==> config.mk <==
export PLATFORM = asap7
export DESIGN_NAME = instr_field_encoder_flat
export DESIGN_NICKNAME = d
export VERILOG_FILES = /design/src/rtl/instr_enc_if.sv /design/src/rtl/instr_field_encoder.sv /design/src/flat_wrapper.sv
export SDC_FILE = /design/constraint.sdc
export NUM_CORES = 1
export LEC_CHECK = 0
export ABC_AREA = 1
export BUFFER_PORTS_ARGS = -buffer_cell BUFx2_ASAP7_75t_R
export CAP_MARGIN = 25
export CORE_ASPECT_RATIO = 0.75
export CORE_MARGIN = 1.2
export CORE_UTILIZATION = 58
export CORNER = TC
export CTS_BUF_LIST = BUFx16f_ASAP7_75t_R
export DETAILED_ROUTE_END_ITERATION = 7
export PLACE_DENSITY = 0.91
export SYNTH_ARGS = -nofsm -noshare
export SYNTH_HDL_FRONTEND = slang
export SYNTH_SLANG_ARGS = --single-unit
==> constraint.sdc <==
# times in ps, capacitances in fF
create_clock -name clk -period 384 [get_ports clk]
set_input_delay 19.2 -clock clk [delete_from_list [all_inputs] [get_ports clk]]
set_output_delay 19.2 -clock clk [all_outputs]
set_load 1 [all_outputs]
==> src/rtl/instr_enc_if.sv <==
// Valid/ready stream bundle for instr_field_encoder: decoded fields in, packed MIPS word out.
interface instr_enc_if;
  logic        in_valid;
  logic        in_ready;
  logic [1:0]  in_fmt;
  logic [5:0]  in_op;
  logic [4:0]  in_rs;
  logic [4:0]  in_rt;
  logic [4:0]  in_rd;
  logic [5:0]  in_funct;
  logic [31:0] in_value;
  logic        in_sig;
  logic        out_valid;
  logic        out_ready;
  logic [31:0] out_instr;
  logic        out_err;

  modport master (
    output in_valid, in_fmt, in_op, in_rs, in_rt, in_rd, in_funct, in_value, in_sig, out_ready,
    input  in_ready, out_valid, out_instr, out_err
  );

  modport slave (
    input  in_valid, in_fmt, in_op, in_rs, in_rt, in_rd, in_funct, in_value, in_sig, out_ready,
    output in_ready, out_valid, out_instr, out_err
  );
endinterface

==> src/rtl/instr_field_encoder.sv <==
// Packs decoded fields back into a 32-bit MIPS word with extender range checks, S1 register + FWFT FIFO.
// Optional INSTR_ENC_STRICT_EN: erroneous words are counted but dropped instead of emitted.
module instr_field_encoder #(
  parameter int         FIFO_DEPTH = 2,
  parameter int         ERR_CNT_W  = 8,
  parameter logic [3:0] JT_REGION  = 4'b1000
) (
  input  logic                 clk,
  input  logic                 rst_n,
  instr_enc_if.slave           bus,
  output logic [ERR_CNT_W-1:0] err_cnt,
  output logic                 busy
);
  localparam int PTR_W = (FIFO_DEPTH > 1) ? $clog2(FIFO_DEPTH) : 1;
  localparam int CNT_W = $clog2(FIFO_DEPTH + 1);
  localparam logic [CNT_W-1:0] DEPTH_C = CNT_W'(FIFO_DEPTH);
`ifdef INSTR_ENC_STRICT_EN
  localparam int ENTRY_W = 32;
`else
  localparam int ENTRY_W = 33;
`endif

  typedef enum logic [1:0] {FMT_R = 2'd0, FMT_I = 2'd1, FMT_SHIFT = 2'd2, FMT_J = 2'd3} fmt_e;

  typedef struct packed {
    fmt_e        fmt;
    logic [5:0]  op;
    logic [4:0]  rs;
    logic [4:0]  rt;
    logic [4:0]  rd;
    logic [5:0]  funct;
    logic [31:0] value;
    logic        sig;
  } s1_t;

  function automatic logic [31:0] encode_word(input s1_t s);
    logic [31:0] w;
    case (s.fmt)
      FMT_R:     w = {6'b0, s.rs, s.rt, s.rd, 5'b0, s.funct};
      FMT_I:     w = {s.op, s.rs, s.rt, s.value[15:0]};
      FMT_SHIFT: w = {6'b0, 5'b0, s.rt, s.rd, s.value[4:0], s.funct};
      default:   w = {s.op, s.value[27:2]};
    endcase
    return w;
  endfunction

  // Error means the decode-side extender could not reproduce value from the emitted field.
  function automatic logic range_err(input s1_t s);
    logic e;
    case (s.fmt)
      FMT_R:     e = 1'b0;
      FMT_I:     e = s.sig ? !((&s.value[31:15]) || !(|s.value[31:15])) : (|s.value[31:16]);
      FMT_SHIFT: e = s.sig ? !((&s.value[31:4]) || !(|s.value[31:4])) : (|s.value[31:5]);
      default:   e = (|s.value[1:0]) || (s.value[31:28] != JT_REGION);
    endcase
    return e;
  endfunction

  function automatic logic [ERR_CNT_W-1:0] sat_inc(input logic [ERR_CNT_W-1:0] c);
    return (&c) ? c : c + ERR_CNT_W'(1);
  endfunction

  logic                 s1_valid_q, s1_valid_d;
  s1_t                  s1_q, s1_d;
  logic [PTR_W-1:0]     wr_ptr_q, wr_ptr_d, rd_ptr_q, rd_ptr_d;
  logic [CNT_W-1:0]     count_q, count_d;
  logic [ERR_CNT_W-1:0] err_cnt_q, err_cnt_d;
  logic [ENTRY_W-1:0]   mem_q [FIFO_DEPTH];
  logic [ENTRY_W-1:0]   entry_d, rd_entry;
  logic [31:0]          enc_word;
  logic                 enc_err, out_valid_int, pop, fifo_can_take, push_ok, push, accept;

  assign enc_word      = encode_word(s1_q);
  assign enc_err       = range_err(s1_q);
  assign entry_d       = ENTRY_W'({enc_err, enc_word});
  assign out_valid_int = (count_q != '0);
  assign pop           = out_valid_int & bus.out_ready;
  assign fifo_can_take = (count_q < DEPTH_C) | pop;
  assign push_ok       = s1_valid_q & fifo_can_take;
`ifdef INSTR_ENC_STRICT_EN
  assign push          = push_ok & ~enc_err;
`else
  assign push          = push_ok;
`endif
  assign bus.in_ready  = ~s1_valid_q | fifo_can_take;
  assign accept        = bus.in_valid & bus.in_ready;

  always_comb begin
    s1_d       = '{fmt: fmt_e'(bus.in_fmt), op: bus.in_op, rs: bus.in_rs, rt: bus.in_rt,
                   rd: bus.in_rd, funct: bus.in_funct, value: bus.in_value, sig: bus.in_sig};
    s1_valid_d = s1_valid_q;
    wr_ptr_d   = wr_ptr_q;
    rd_ptr_d   = rd_ptr_q;
    err_cnt_d  = err_cnt_q;
    if (push_ok)
      s1_valid_d = 1'b0;
    if (accept)
      s1_valid_d = 1'b1;
    if (push)
      wr_ptr_d = wr_ptr_q + PTR_W'(1);
    if (pop)
      rd_ptr_d = rd_ptr_q + PTR_W'(1);
    if (push_ok && enc_err)
      err_cnt_d = sat_inc(err_cnt_q);
    count_d = count_q + CNT_W'(push) - CNT_W'(pop);
  end

  // S1 / FIFO control state
  always_ff @(posedge clk or negedge rst_n) begin
    if (!rst_n) begin
      s1_valid_q <= 1'b0;
      wr_ptr_q   <= '0;
      rd_ptr_q   <= '0;
      count_q    <= '0;
      err_cnt_q  <= '0;
    end else begin
      s1_valid_q <= s1_valid_d;
      wr_ptr_q   <= wr_ptr_d;
      rd_ptr_q   <= rd_ptr_d;
      count_q    <= count_d;
      err_cnt_q  <= err_cnt_d;
    end
  end

  always_ff @(posedge clk) begin
    if (accept)
      s1_q <= s1_d;
    if (push)
      mem_q[wr_ptr_q] <= entry_d;
  end

  assign rd_entry      = mem_q[rd_ptr_q];
  assign bus.out_valid = out_valid_int;
  assign bus.out_instr = out_valid_int ? rd_entry[31:0] : 32'h0;
`ifdef INSTR_ENC_STRICT_EN
  assign bus.out_err   = 1'b0;
`else
  assign bus.out_err   = out_valid_int & rd_entry[32];
`endif
  assign err_cnt       = err_cnt_q;
  assign busy          = s1_valid_q | out_valid_int;
endmodule

==> src/flat_wrapper.sv <==
// flat-port wrapper written by rule: the top's interface ports become plain ports
module instr_field_encoder_flat 
#(
  parameter int         FIFO_DEPTH = 2,
  parameter int         ERR_CNT_W  = 8,
  parameter logic [3:0] JT_REGION  = 4'b1000
)
  (clk, rst_n, err_cnt, busy, bus_in_valid, bus_in_fmt, bus_in_op, bus_in_rs, bus_in_rt, bus_in_rd, bus_in_funct, bus_in_value, bus_in_sig, bus_out_ready, bus_in_ready, bus_out_valid, bus_out_instr, bus_out_err);
  instr_enc_if bus_i ();
  input  logic clk;
  input  logic rst_n;
  output logic [ERR_CNT_W-1:0] err_cnt;
  output logic busy;
  input wire logic [$bits(bus_i.in_valid)-1:0] bus_in_valid;
  input wire logic [$bits(bus_i.in_fmt)-1:0] bus_in_fmt;
  input wire logic [$bits(bus_i.in_op)-1:0] bus_in_op;
  input wire logic [$bits(bus_i.in_rs)-1:0] bus_in_rs;
  input wire logic [$bits(bus_i.in_rt)-1:0] bus_in_rt;
  input wire logic [$bits(bus_i.in_rd)-1:0] bus_in_rd;
  input wire logic [$bits(bus_i.in_funct)-1:0] bus_in_funct;
  input wire logic [$bits(bus_i.in_value)-1:0] bus_in_value;
  input wire logic [$bits(bus_i.in_sig)-1:0] bus_in_sig;
  input wire logic [$bits(bus_i.out_ready)-1:0] bus_out_ready;
  output wire logic [$bits(bus_i.in_ready)-1:0] bus_in_ready;
  output wire logic [$bits(bus_i.out_valid)-1:0] bus_out_valid;
  output wire logic [$bits(bus_i.out_instr)-1:0] bus_out_instr;
  output wire logic [$bits(bus_i.out_err)-1:0] bus_out_err;
  assign bus_i.in_valid = bus_in_valid;
  assign bus_i.in_fmt = bus_in_fmt;
  assign bus_i.in_op = bus_in_op;
  assign bus_i.in_rs = bus_in_rs;
  assign bus_i.in_rt = bus_in_rt;
  assign bus_i.in_rd = bus_in_rd;
  assign bus_i.in_funct = bus_in_funct;
  assign bus_i.in_value = bus_in_value;
  assign bus_i.in_sig = bus_in_sig;
  assign bus_i.out_ready = bus_out_ready;
  assign bus_in_ready = bus_i.in_ready;
  assign bus_out_valid = bus_i.out_valid;
  assign bus_out_instr = bus_i.out_instr;
  assign bus_out_err = bus_i.out_err;
  instr_field_encoder #(.FIFO_DEPTH(FIFO_DEPTH), .ERR_CNT_W(ERR_CNT_W), .JT_REGION(JT_REGION)) u_core (.clk(clk), .rst_n(rst_n), .bus(bus_i), .err_cnt(err_cnt), .busy(busy));
endmodule
Word-level counts from Yosys, hierarchy flattened
Memories as Yosys holds them, arrays and structs flattened.
Index checks and enable logic that the tools add are counted.
{"block": "classes", "n_bitwise": 9, "div": 0, "mul": 0, "reduce_logical": 20, "n_lt_le_gt_ge": 1, "shifts": 0, "addsub": 5, "n_eq_ne": 3, "n_mux": 9}
{"cell": "$pmux 32 s3", "count": 1}
{"cell": "$mux 32", "count": 1}
{"cell": "$reduce_and 28->1", "count": 1}
{"cell": "$reduce_or 28->1", "count": 1}
{"cell": "$reduce_or 27->1", "count": 1}
{"cell": "$reduce_and 17->1", "count": 1}
{"cell": "$reduce_or 17->1", "count": 1}
{"cell": "$reduce_or 16->1", "count": 1}
{"cell": "$add 8x1->8 const B", "count": 1}
{"cell": "$reduce_and 8->1", "count": 1}
{"cell": "$mux 1", "count": 6}
{"cell": "$and 1x1->1", "count": 4}
{"cell": "$logic_not 1->1", "count": 4}
{"cell": "$ne 4x4->1 const B", "count": 1}
{"cell": "$reduce_bool 2->1", "count": 2}
{"cell": "$logic_or 1x1->1", "count": 3}
{"cell": "$or 1x1->1", "count": 3}
{"cell": "$pmux 1 s3", "count": 1}
{"cell": "$add 1x1->1 const B", "count": 2}
{"cell": "$add 2x1->2", "count": 1}
{"cell": "$eq 2x1->1 const B", "count": 1}
{"cell": "$eq 2x2->1 const B", "count": 1}
{"cell": "$logic_not 2->1", "count": 1}
{"cell": "$lt 2x2->1 const B", "count": 1}
{"cell": "5 further kinds", "count": 6}
{"block": "word_totals", "n_memories": 1, "romBits": 0, "latch_bits": 0, "inputBits": 66, "regBits": 75, "wordCells": 61, "mem_bits_rw": 66}
{"memory": "u_core.mem_q", "depth": 2, "width": 33, "read_ports": 1, "rd_ports_with_merged_regs": 0, "wr": 1, "line": "instr_field_encoder.sv:68", "text": "logic [ENTRY_W-1:0] mem_q [FIFO_DEPTH];"}

Longest topological paths before layout
Gate-level depths: netlist of run 1.
{"block": "logic_depth", "depth_word": 8, "depth_mapped": 11, "ltp_nobuf": 10}

Worst setup path after synthesis of run 1
OpenSTA, ideal clock, no wires.
{"block": "synth_timing", "path_kind": "reg-to-reg", "start": "reg u_core.s1_q[17] in the netlist's numbering", "end": "reg u_core.err_cnt_q[0], in the netlist u_core.err_cnt[0]", "required_ps": 355.4, "setup_slack_ps": 90.3, "synth_period_minus_slack_ps": 293.7, "path_buffers": 0, "arrival_time_ps": 265.1, "path_stages_with_launch": 9, "cell_sequence": "DFFHQNx1 > NAND3x1 > NOR2x2 > NAND3x2 > OAI21x1 > INVx2 > AOI21x1 > AOI21x1 > XOR2x1"}
{"block": "synth_via", "elab_chain_len": 8}
{"element": "from (decl)", "line": "instr_field_encoder.sv:64", "text": "s1_t s1_q, s1_d;"}
{"element": "from (signal assigned)", "line": "instr_field_encoder.sv:127", "text": "s1_q <= s1_d;"}
{"element": "$reduce_or 28->1 / $reduce_or 17->1 (equally long branches)", "line": "instr_field_encoder.sv:53, instr_field_encoder.sv:52"}
{"element": "$logic_not 1->1, on equally long branches", "line": "instr_field_encoder.sv:53, instr_field_encoder.sv:52"}
{"element": "$logic_or 1x1->1, on equally long branches", "line": "instr_field_encoder.sv:53, instr_field_encoder.sv:52"}
{"element": "$logic_not 1->1, on equally long branches", "line": "instr_field_encoder.sv:53, instr_field_encoder.sv:52"}
{"element": "$mux 1, on equally long branches", "line": "instr_field_encoder.sv:53, instr_field_encoder.sv:52"}
{"element": "$pmux 1 s3 *", "line": "instr_field_encoder.sv:50", "text": "case (s.fmt)"}
{"element": "$logic_and 1x1->1 *", "line": "instr_field_encoder.sv:103", "text": "if (push_ok && enc_err)"}
{"element": "$reduce_and 2->1 (no line) *"}
{"element": "to (signal assigned)", "line": "instr_field_encoder.sv:121", "text": "err_cnt_q <= err_cnt_d;"}
{"element": "to (decl)", "line": "instr_field_encoder.sv:67", "text": "logic [ERR_CNT_W-1:0] err_cnt_q, err_cnt_d;"}
Every way passes the cells marked *; elsewhere a longest branch is shown, timed or not.
A chain may end at the register's enable or synchronous reset.

Worst setup path in the final report of run 1
{"block": "layout_timing", "start": "reg u_core.count_q[0]", "end": "out bus_out_err"}
{"block": "layout_via", "elab_chain_len": 2}
{"element": "from (decl)", "line": "instr_field_encoder.sv:66", "text": "logic [CNT_W-1:0] count_q, count_d;"}
{"element": "from (signal assigned)", "line": "instr_field_encoder.sv:120", "text": "count_q <= count_d;"}
{"element": "$reduce_bool 2->1", "line": "instr_field_encoder.sv:76", "text": "assign out_valid_int = (count_q != '0);"}
{"element": "$and 1x1->1", "line": "instr_field_encoder.sv:138", "text": "assign bus.out_err = out_valid_int & rd_entry[32];"}
{"element": "to (decl)", "line": "flat_wrapper.sv:27", "text": "output wire logic [$bits(bus_i.out_err)-1:0] bus_out_err;"}
No other way between the ends.

==> reports/results.ini, run 1 <==
[global_route]
grt.overflow.total=0
grt_pass1_vias=7361
grt_max_degree=47
grt_pass1_wl_mm=3.75
grt.total_usage_pct=11.9

[layout]
area_growth_pct=25.6
diodes=0
fin_nets=1118
final_layout_size_suffix_gt1_share_pct=39.2
stdcell_area_um2=129

[yosys]
postSynthAreaPerCell_um2=0.126
netlist_area_um2=103
ys_types=30
ys_seq_area_share_pct=41.1
synthCells=817
synth_seq_cells=141
ys_warn_count=1

[clock_tree]
clock_path_buffers=2
clock_sinks=141
cts_tree=done
postCtsSetupRepairBufs=0
clock-root-buffer=BUFx16f
clkTransAtPathRegs_ps=12
cts_max_level=4
clk_latency_ps=65
cts_buffers=17

[setup_path]
critPathMaxFanout=15
cp_data_arrival_time_ps=340
start_kind=flip-flop
criticalPathCategory=reg2out
critPathCaptureType=output port
critPathRequiredTime_ps=365

[sta]
min_period_ps=359
fmax_mhz=2790
rsz0062_at_grt=false
worst_hold_slack_ps=1.91
setup_tns_ps=0
max_slew_margin_pct=55.0
finalSetupViolCount=0
worst_pin_slew_ps=144
drv_slew=0
finClkSkew_ps=11.5
finalHoldViolCount=0
fin_crit_sh_pct=93.4

[place]
hpwl_mm=1.49
routabilityCongestion=0.579
io_buffers=109
place_area_um2=111

[die]
dieArea_um2=248
die_w_um=17.8
fp.dieH_um=13.9
core_um2=174
rows=42
initial_utilization_pct=59.2
pin_count=110

[drt]
ant_nets=0
first_pass_iters=4
vias=8001
dr.first_iter.drc_count=195
routed_wl_mm=2.42
route.detailed.drc=0
via_per_inst=6.96
wl_per_cell_um=2.11

[job]
maxCapViolCount=0

[pwr]
swShare_pct=35.2
leakage_nw=107
combPwrFrac_pct=41.4
p_int_mw=1.61
power.density_nw_per_um2=19200
ir_worst_vdd_mv=10.5
switchingPower_mw=0.874
seqPwrFrac_pct=34.0
clkPwrFrac_pct=24.7

[status]
status=completed

[min_path]
hold_path.class=in2reg

[path summary, 6_finish.rpt]
kind                                startpoint                   to  slack, ps  depth (start not counted)
hold reg to reg            u_core.mem_q[0][24]  u_core.mem_q[0][24]         65                          2
setup reg to reg               u_core.s1_q[61]  u_core.mem_q[0][14]         47                          7
min in group asynchronous                rst_n    u_core.err_cnt[3]          9                          4
max in group asynchronous                rst_n      u_core.wr_ptr_q        351                          4
setup / recovery             u_core.count_q[0]          bus_out_err         25                          6
hold / removal                    bus_in_rd[0]      u_core.s1_q[39]          2                          3
[what timing repair did]
item                      4_1_cts  5_1_grt
resized for setup               0        0
hold endpoints to repair       78        3
hold buffers                  125        3
[cell type report]
type	instances	area (µm²)
clock buffer	21	6.74
clock inverter	11	1.69
fill	720	44.7
inverter	104	4.68
multi-input combinational	524	51.9
sequential	141	42.3
tap	84	2.45
tie	13	0.569
timing repair buffer	251	19.0
[layer usage]
layer / wire, µm / up-vias / track usage (%) / share of wire [%]
M1: - / 3075 / - / -
M6: 0 / 0 / 0 / 0
M7: 0 / - / 0 / 0
M4: 313 / 109 / 3.75 / 13
M3: 1150 / 640 / 23.6 / 48
M2: 850 / 4175 / 26.6 / 35
M5: 102 / 2 / 3.91 / 4.2
[power by group through the flow]
stage	logic [mW]	clock network, mW	registers, mW
floorplan	0.834	0	0.819
global placement	0.978	0	0.846
detailed placement	0.989	0	0.850
CTS	1.02	0.610	0.840
global route	1.07	0.628	0.851
finish	1.03	0.613	0.844
[cell families after synthesis]
logic type                synth area share, %
and+or+nand+nor                          24.3
AOI/OAI and AO/OA                        24.6
buffers and inverters                    8.45
DFF                                      41.1
xor gates and xnor gates                 1.57
other                                  0.0425
[critical path, stage by stage (launching register included)]
cell and delay [ps]:
DFFASRHQNx1 72, AND2x2 41, INVx1 58, BUFx6f 41, OA21x2 24, OA21x2 22, BUFx2 19
[flip-flops by register name, indices dropped and copies added, names as in the netlist]
register and cells:
u_core.s1_q 62, u_core.count_q 2, u_core.s1_valid_q 1, u_core.wr_ptr_q 1
u_core.rd_ptr_q 1, u_core.mem_q 66, u_core.err_cnt 8
[cells in the mapped netlist, drive strengths merged]
master	number	share of area (%)
TIEHI	1	0.043
AND3	16	1.4
AOI22	2	0.28
AND4	2	0.21
OAI22	4	0.57
OA22	15	2.1
NOR3	5	0.78
NOR2	160	14
DFFHQN	128	36
AOI21	14	1.6
OAI21	9	1.0
AO21	147	12
AND2	16	1.4
NAND2	50	4.8
NAND3	9	1.8
DFFASRHQN	13	4.8
XOR2	10	1.6
BUF	47	3.9
AO22	1	0.13
INV	104	4.5
OA21	64	6.3
[stage by stage]
stage	power (mW)	utilization, %	setup WS (ps)	instances
final	2.49	74.3	25.3	1149
after global routing	2.55	74.3	13.5	1149
after CTS	2.47	74.2	29.7	1146
after detailed placement	1.84	64.1	66.4	989
after global placement	1.82	64.1	74.4	989
after floorplan	1.65	-	90.3	829
[layout by cell type (no fill, tap or decap), types with 2 or more instances in the layout]
master / instances
BUFx6f: 6
AOI22x1: 2
INVx5: 2
NAND2x2: 9
NOR3x1: 5
BUFx3: 7
CKINVDCx5p33: 2
AO21x1: 147
OAI21x1: 9
TIEHIx1: 13
INVx3: 2
DFFHQNx1: 128
INVx2: 11
BUFx16f: 21
NAND3x2: 3
AND3x1: 16
XOR2x2: 9
NAND2x1: 41
OAI22x1: 4
INVx6: 2
DFFASRHQNx1: 13
NOR2x1: 152
BUFx2: 237
NAND3x1: 6
INVx1: 95
NOR2x2: 8
OA22x2: 15
AOI21x1: 14
AND2x2: 16
OA21x2: 64
Power figures use the tool's default switching activity.
==> run 2: changes to the inputs <==
--- a/config.mk
+++ b/config.mk
@@ -10,11 +10,12 @@
 export CAP_MARGIN = 25
 export CORE_ASPECT_RATIO = 0.75
 export CORE_MARGIN = 1.2
-export CORE_UTILIZATION = 58
+export CORE_UTILIZATION = 53
 export CORNER = TC
 export CTS_BUF_LIST = BUFx16f_ASAP7_75t_R
 export DETAILED_ROUTE_END_ITERATION = 7
-export PLACE_DENSITY = 0.91
+export PLACE_DENSITY = 0.79
+export SLEW_MARGIN = 20
 export SYNTH_ARGS = -nofsm -noshare
 export SYNTH_HDL_FRONTEND = slang
 export SYNTH_SLANG_ARGS = --single-unit
==> constraint.sdc (replaced) <==
# times in ps, capacitances in fF
create_clock -name clk -period 295 [get_ports clk]
set_input_delay 14.75 -clock clk [delete_from_list [all_inputs] [get_ports clk]]
set_output_delay 14.75 -clock clk [all_outputs]
set_load 1 [all_outputs]
==> run 2 against run 1 <==
Total power up 30%. Count of clock-buffer cells in the layout decreased by 4. Die area grew 8.0%. Cell count rose by 4.3%. Core utilization fell by 4.5 points. Sequential share of layout area is 0.84 points lower. Critical path type is now reg2reg. Critical endpoint is now u_core.err_cnt[1]. Combinational power increased by 38%. Worst hold slack improved by 5.1 ps.
==> reports/results.ini, run 2 (synthesis gave the netlist of run 1 again) <==
[status]
status=completed  ; unchanged

[setup_path]
slowest_stage=DFFHQNx2  ; was DFFASRHQNx1
max_stage_delay_ps=71  ; was 72 ps
reg2reg_depth=12  ; was 7
critPathRequiredTime_ps=333  ; was 365 ps
critPathCaptureType=flip-flop  ; was output port
cp_cell_sequence=BUFx6f, NOR2x2, AND2x2, NAND2x1, NOR2x1, AOI21x1, NAND2x1, AOI21x1, OAI21x1, BUFx6f, NAND2x1, NAND2x1  ; was AND2x2, INVx1, BUFx6f, OA21x2, OA21x2, BUFx2
rrSetupSlack_ps=5  ; was 47 ps
start_kind=flip-flop  ; unchanged
timing.critical_path.mode_cell=NAND2x1  ; was OA21x2
reg2reg_to=u_core.err_cnt[1]  ; was u_core.mem_q[0][14]
reg2reg_from=u_core.s1_q[17]  ; was u_core.s1_q[61]
criticalPathCategory=reg2reg  ; was reg2out
cp_data_arrival_time_ps=328  ; was 340 ps
critPathMaxFanout=6  ; was 15

[drt]
dr_wl_m4_um=199  ; was 313 µm
vias=7778  ; was 8001
routed_wl_mm=2.20  ; was 2.42 mm
first_pass_iters=5  ; was 4
dr.first_iter.drc_count=146  ; was 195
ant_nets=0  ; unchanged
wl_m3_mm=1.02  ; was 1.15 mm
top_layer=M5
wl_m2_um=900  ; was 850 µm
route.detailed.drc=0  ; unchanged
via_per_inst=6.49  ; was 6.96
wl_per_cell_um=1.84  ; was 2.11 µm

[die]
dieArea_um2=267  ; was 248 µm²
pin_count=110  ; unchanged
rows=44  ; was 42
die_w_um=18.5  ; was 17.8 µm
initial_utilization_pct=54.0  ; was 59.2%
fp.dieH_um=14.5  ; was 13.9 µm
core_um2=191  ; was 174 µm²

[clock_tree]
clock-root-buffer=BUFx16f  ; unchanged
cts_buffers=17  ; unchanged
cts_tree=done  ; unchanged
clkTransAtPathRegs_ps=12  ; about the same
clock_sinks=141  ; unchanged
cts_max_level=4  ; unchanged
clock_path_buffers=2  ; unchanged
clk_latency_ps=59  ; was 65 ps

[layout]
final_layout_size_suffix_gt1_share_pct=42.5  ; was 39.2%
area_growth_pct=29.3  ; was 25.6%
diodes=0  ; unchanged
stdcell_count=1198  ; was 1149
layout_commonest_cell=BUFx2  ; unchanged
largest_register=u_core.mem_q  ; unchanged
utilization_pct=69.8  ; was 74.3%
mostFrequentLayoutCells=239 x BUFx2, 152 x NOR2x1, 146 x AO21x1  ; was 237 x BUFx2, 152 x NOR2x1, 147 x AO21x1
fin_nets=1163  ; was 1118
stdcell_area_um2=133  ; was 129 µm²
largest_register_ffs=66  ; unchanged

[global_route]
grt_pass1_wl_mm=3.43  ; was 3.75 mm
grt_max_degree=35  ; was 47
grt.total_usage_pct=9.96  ; was 11.9%
grt_pass1_vias=7130  ; was 7361
grt.overflow.total=0  ; unchanged

[place]
dp_cells=1022  ; was 989
hpwl_mm=1.51  ; was 1.49 mm
io_buffers=109  ; unchanged
dp_slack_ps=1.65  ; was 66.4 ps
routabilityCongestion=0.579  ; about the same
place_area_um2=114  ; was 111 µm²

[sta]
worst_pin_slew_ps=103  ; was 144 ps
finalSetupViolCount=0  ; unchanged
min_period_ps=290
worst_hold_slack_ps=7.04  ; was 1.91 ps
worst_slack_ps=4.75  ; was 25.3 ps
finClkSkew_ps=5.54  ; was 11.5 ps
max_slew_margin_pct=67.9  ; was 55.0%
fin_crit_sh_pct=98.4
fmax_mhz=3450
setup_tns_ps=0  ; unchanged
drv_slew=0  ; unchanged
finalHoldViolCount=0  ; unchanged

[pwr]
ir_worst_vdd_mv=11.6  ; was 10.5 mV
power_mw=3.22  ; was 2.49 mW
leakage_nw=112  ; was 107 nW
power.density_nw_per_um2=24200  ; was 19200 nW/µm²

[min_path]
holdPathEnd=u_core.count_q[1]  ; was u_core.s1_q[39]
hold_depth=4  ; was 3
hold_path.class=in2reg  ; unchanged
min_from=bus_out_ready  ; was bus_in_rd[0]

[job]
maxCapViolCount=0  ; unchanged

## run 2: cell count changes in the layout (fill, tap and decap cells not counted), moves of 2 or more
cell and delta:
DFFHQNx1 -8, BUFx16f -4, BUFx6f +5, BUFx3 +38, BUFx2 +2, DFFHQNx2 +8, INVx6 +4
## run 2: per-layer routing
layer	global-route usage, %	vias up
M1	-	3164
M5	3.26	0
M7	0	-
M4	2.57	80
M3	18.5	438
M2	24.4	4096
M6	0	0
## run 2: worst max path at each step
stage / depth (start not counted) / end / slack, ps / start
after CTS: 6 / bus_out_instr[31] / 0.5 / u_core.count_q[1]
after detailed placement: 10 / u_core.err_cnt[1] / 2 / u_core.s1_q[17]
after global placement: 10 / u_core.err_cnt[3] / 7 / u_core.s1_q[17]
after global routing: 12 / u_core.err_cnt[4] / -3 / u_core.s1_q[17]
after floorplan: 8 / u_core.err_cnt[0] / 1 / u_core.s1_q[17]
final: 12 / u_core.err_cnt[1] / 5 / u_core.s1_q[17]
## run 2: critical path: cells and delay by family, from the launching register on
kind | cells | cell delay (ps)
AO/OA/AOI/OAI | 3 | 48
AND/OR/NAND/NOR | 7 | 96
flip-flops | 1 | 71
buffers and inverters | 2 | 50
## run 2: final cells by class
type,count,area (µm²)
fill,934,57.5
multi-input combinational,524,52.0
sequential,141,42.4
timing repair buffer,296,23.2
clock buffer,17,5.45
inverter,104,4.69
tap,88,2.57
clock inverter,15,2.25
tie,13,0.569
## run 2: power by group
part / internal (mW) / leakage [nW] / switching [mW]
registers: 0.932 / 31.8 / 0.146
clock network: 0.427 / 10.7 / 0.300
logic: 0.726 / 69.5 / 0.690
## run 2: what timing repair did
item / in CTS / in global routing
hold buffers: 130 / 0
setup endpoints to repair: 33 / 63
gates cloned: 0 / 0
pin swaps: 0 / 2
setup buffers: 1 / 13
hold endpoints to repair: 78 / 0
resized for setup: 2 / 10
==> run 3: changes to the inputs <==
==> constraint.sdc (replaced) <==
# times in ps, capacitances in fF
create_clock -name clk -period 240 [get_ports clk]
set_input_delay 12 -clock clk [delete_from_list [all_inputs] [get_ports clk]]
set_output_delay 12 -clock clk [all_outputs]
set_load 1 [all_outputs]
==> run 3 against run 2 <==
The run now ends with negative setup slack unresolved. Register-to-register slack got worse by 55 ps. Clock power increased by 24%. Routed wire length increased by 36%. Total power increased by 45%. Via count increased by 16%.
==> reports/results.ini, run 3 (synthesis gave the netlist of run 1 again) <==
[die]
rows=44  ; unchanged
die_w_um=18.5  ; unchanged
initial_utilization_pct=54.0  ; unchanged
fp.dieH_um=14.5  ; unchanged
dieArea_um2=267  ; unchanged
pin_count=110  ; unchanged
core_um2=191  ; unchanged

[pwr]
power.density_nw_per_um2=30300  ; was 24200 nW/µm²
leakage_nw=143  ; was 112 nW
ir_worst_vdd_mv=20.2  ; was 11.6 mV

[clock_tree]
clock_sinks=141  ; unchanged
cts_tree=done  ; unchanged
cts_max_level=4  ; unchanged
cts_buffers=17  ; unchanged
clock_path_buffers=2  ; unchanged
clock-root-buffer=BUFx16f  ; unchanged
clk_latency_ps=63  ; was 59 ps
clkTransAtPathRegs_ps=12  ; about the same

[place]
hpwl_mm=1.62  ; was 1.51 mm
routabilityCongestion=0.558  ; was 0.579
io_buffers=109  ; unchanged

[sta]
finClkSkew_ps=9.49  ; was 5.54 ps
setup_tns_ps=-4002  ; was 0 ps
fin_crit_sh_pct=121  ; was 98.4%
worst_pin_slew_ps=65.9  ; was 103 ps
rsz0062_at_grt=true
worst_slack_ps=-49.8  ; was 4.75 ps
min_period_ps=290  ; about the same
worst_hold_slack_ps=2.09  ; was 7.04 ps
finalHoldViolCount=0  ; unchanged
max_slew_margin_pct=79.4  ; was 67.9%
fmax_mhz=3450  ; about the same
drv_slew=0  ; unchanged
finalSetupViolCount=170  ; was 0

[drt]
routed_wl_mm=3.00  ; was 2.20 mm
wl_m3_mm=1.56  ; was 1.02 mm
wl_m2_um=957  ; was 900 µm
first_pass_iters=4  ; was 5
route.detailed.drc=0  ; unchanged
dr_wl_m4_um=339  ; was 199 µm
vias=8997  ; was 7778
ant_nets=0  ; unchanged
dr.first_iter.drc_count=211  ; was 146
via_per_inst=6.94  ; was 6.49
top_layer=M5  ; unchanged
wl_per_cell_um=2.31  ; was 1.84 µm

[layout]
largest_register_ffs=66  ; unchanged
diodes=0  ; unchanged
largest_register=u_core.mem_q  ; unchanged
utilization_pct=81.1  ; was 69.8%
layout_commonest_cell=BUFx2  ; unchanged
fin_nets=1262  ; was 1163
area_growth_pct=50.2  ; was 29.3%
mostFrequentLayoutCells=205 x BUFx2, 146 x AO21x1, 131 x BUFx3  ; was 239 x BUFx2, 152 x NOR2x1, 146 x AO21x1
final_layout_size_suffix_gt1_share_pct=57.1  ; was 42.5%

[setup_path]
reg2reg_from=u_core.s1_q[22]  ; was u_core.s1_q[17]
worstSetupEndpoint=u_core.err_cnt[3]  ; was u_core.err_cnt[1]
crit_start=u_core.s1_q[22]  ; was u_core.s1_q[17]
critPathMaxFanout=8  ; was 6
critPathRequiredTime_ps=279  ; was 333 ps
critPathCaptureType=flip-flop  ; unchanged
rrSetupSlack_ps=-50  ; was 5 ps
start_kind=flip-flop  ; unchanged
reg2reg_depth=11  ; was 12
reg2reg_to=u_core.err_cnt[3]  ; was u_core.err_cnt[1]
cp_data_arrival_time_ps=328  ; about the same
criticalPathCategory=reg2reg  ; unchanged

[min_path]
hold_path.class=in2async  ; was in2reg

[global_route]
grt.overflow.total=0  ; unchanged
grt_pass1_vias=8237  ; was 7130
grt_max_degree=35  ; unchanged
grt.total_usage_pct=12.0  ; was 9.96%
grt_pass1_wl_mm=4.09  ; was 3.43 mm

[status]
violations=negative setup slack
status=finished with violations  ; was completed

[job]
maxCapViolCount=0  ; unchanged

run 3: cell count changes in the layout (fill, tap and decap cells not counted), sizes merged:
cell / delta
BUF: +98
AND2: +2
CKINVDC: -1
run 3: final cells by class:
cell class / count / area [µm²]
clock buffer: 18 / 5.77
clock inverter: 14 / 1.74
fill: 654 / 36.0
inverter: 104 / 4.88
multi-input combinational: 526 / 59.1
sequential: 141 / 42.4
tap: 88 / 2.57
tie: 13 / 0.569
timing repair buffer: 393 / 37.6
run 3: worst min path at each step:
| stage | endpoint | slack [ps] | cells after the start | start |
|---|---|---|---|---|
| after floorplan | u_core.count_q[0] | -9 | 0 | rst_n |
| after global placement | u_core.err_cnt[1] | 19 | 1 | rst_n |
| after detailed placement | u_core.err_cnt[1] | 20 | 1 | rst_n |
| after CTS | u_core.err_cnt[1] | 1 | 4 | rst_n |
| after global routing | u_core.err_cnt[5] | 3 | 4 | rst_n |
| final | u_core.err_cnt[1] | 2 | 4 | rst_n |
run 3: layer usage:
layer | vias up | global-route usage [%]
M1 | 3364 | -
M2 | 4808 | 25.7
M3 | 706 | 25.4
M4 | 119 | 3.48
M5 | 0 | 3.34
M6 | 0 | 0
M7 | - | 0
run 3: timing repair:
item	in CTS	in global routing
gates resized for setup	144	107
setup buffers	8	6
endpoints found under the setup margin	161	170
endpoints found under the hold margin	78	0
pin swaps	36	6
hold buffers	130	0
gates cloned	21	6
run 3: critical path, stage by stage (launching register included):
cell      delay, ps
DFFHQNx1         72
NOR2x1           27
INVx1            20
NOR2x2           20
NAND2x1          20
OAI21x1          12
NOR2x1           15
OAI21x1          12
AOI21x1          16
BUFx6f           25
NAND2x1          12
NAND2x1          10
run 3: metrics by stage:
stage / setup WS, ps / power, mW / std cells / area [µm²]
after floorplan: -41.9 / 2.66 / 829 / 104
after global placement: -39.9 / 3.17 / 1095 / 122
after detailed placement: -45.1 / 3.19 / 1095 / 122
after CTS: -38.6 / 4.42 / 1286 / 147
after global routing: -55.6 / 4.79 / 1297 / 155
final: -49.8 / 4.68 / 1297 / 155
run 3: report_power, final:
part	switching (mW)	total [mW]	internal (mW)
clock	0.360	0.903	0.543
combinational	1.13	2.43	1.30
sequential	0.197	1.34	1.15
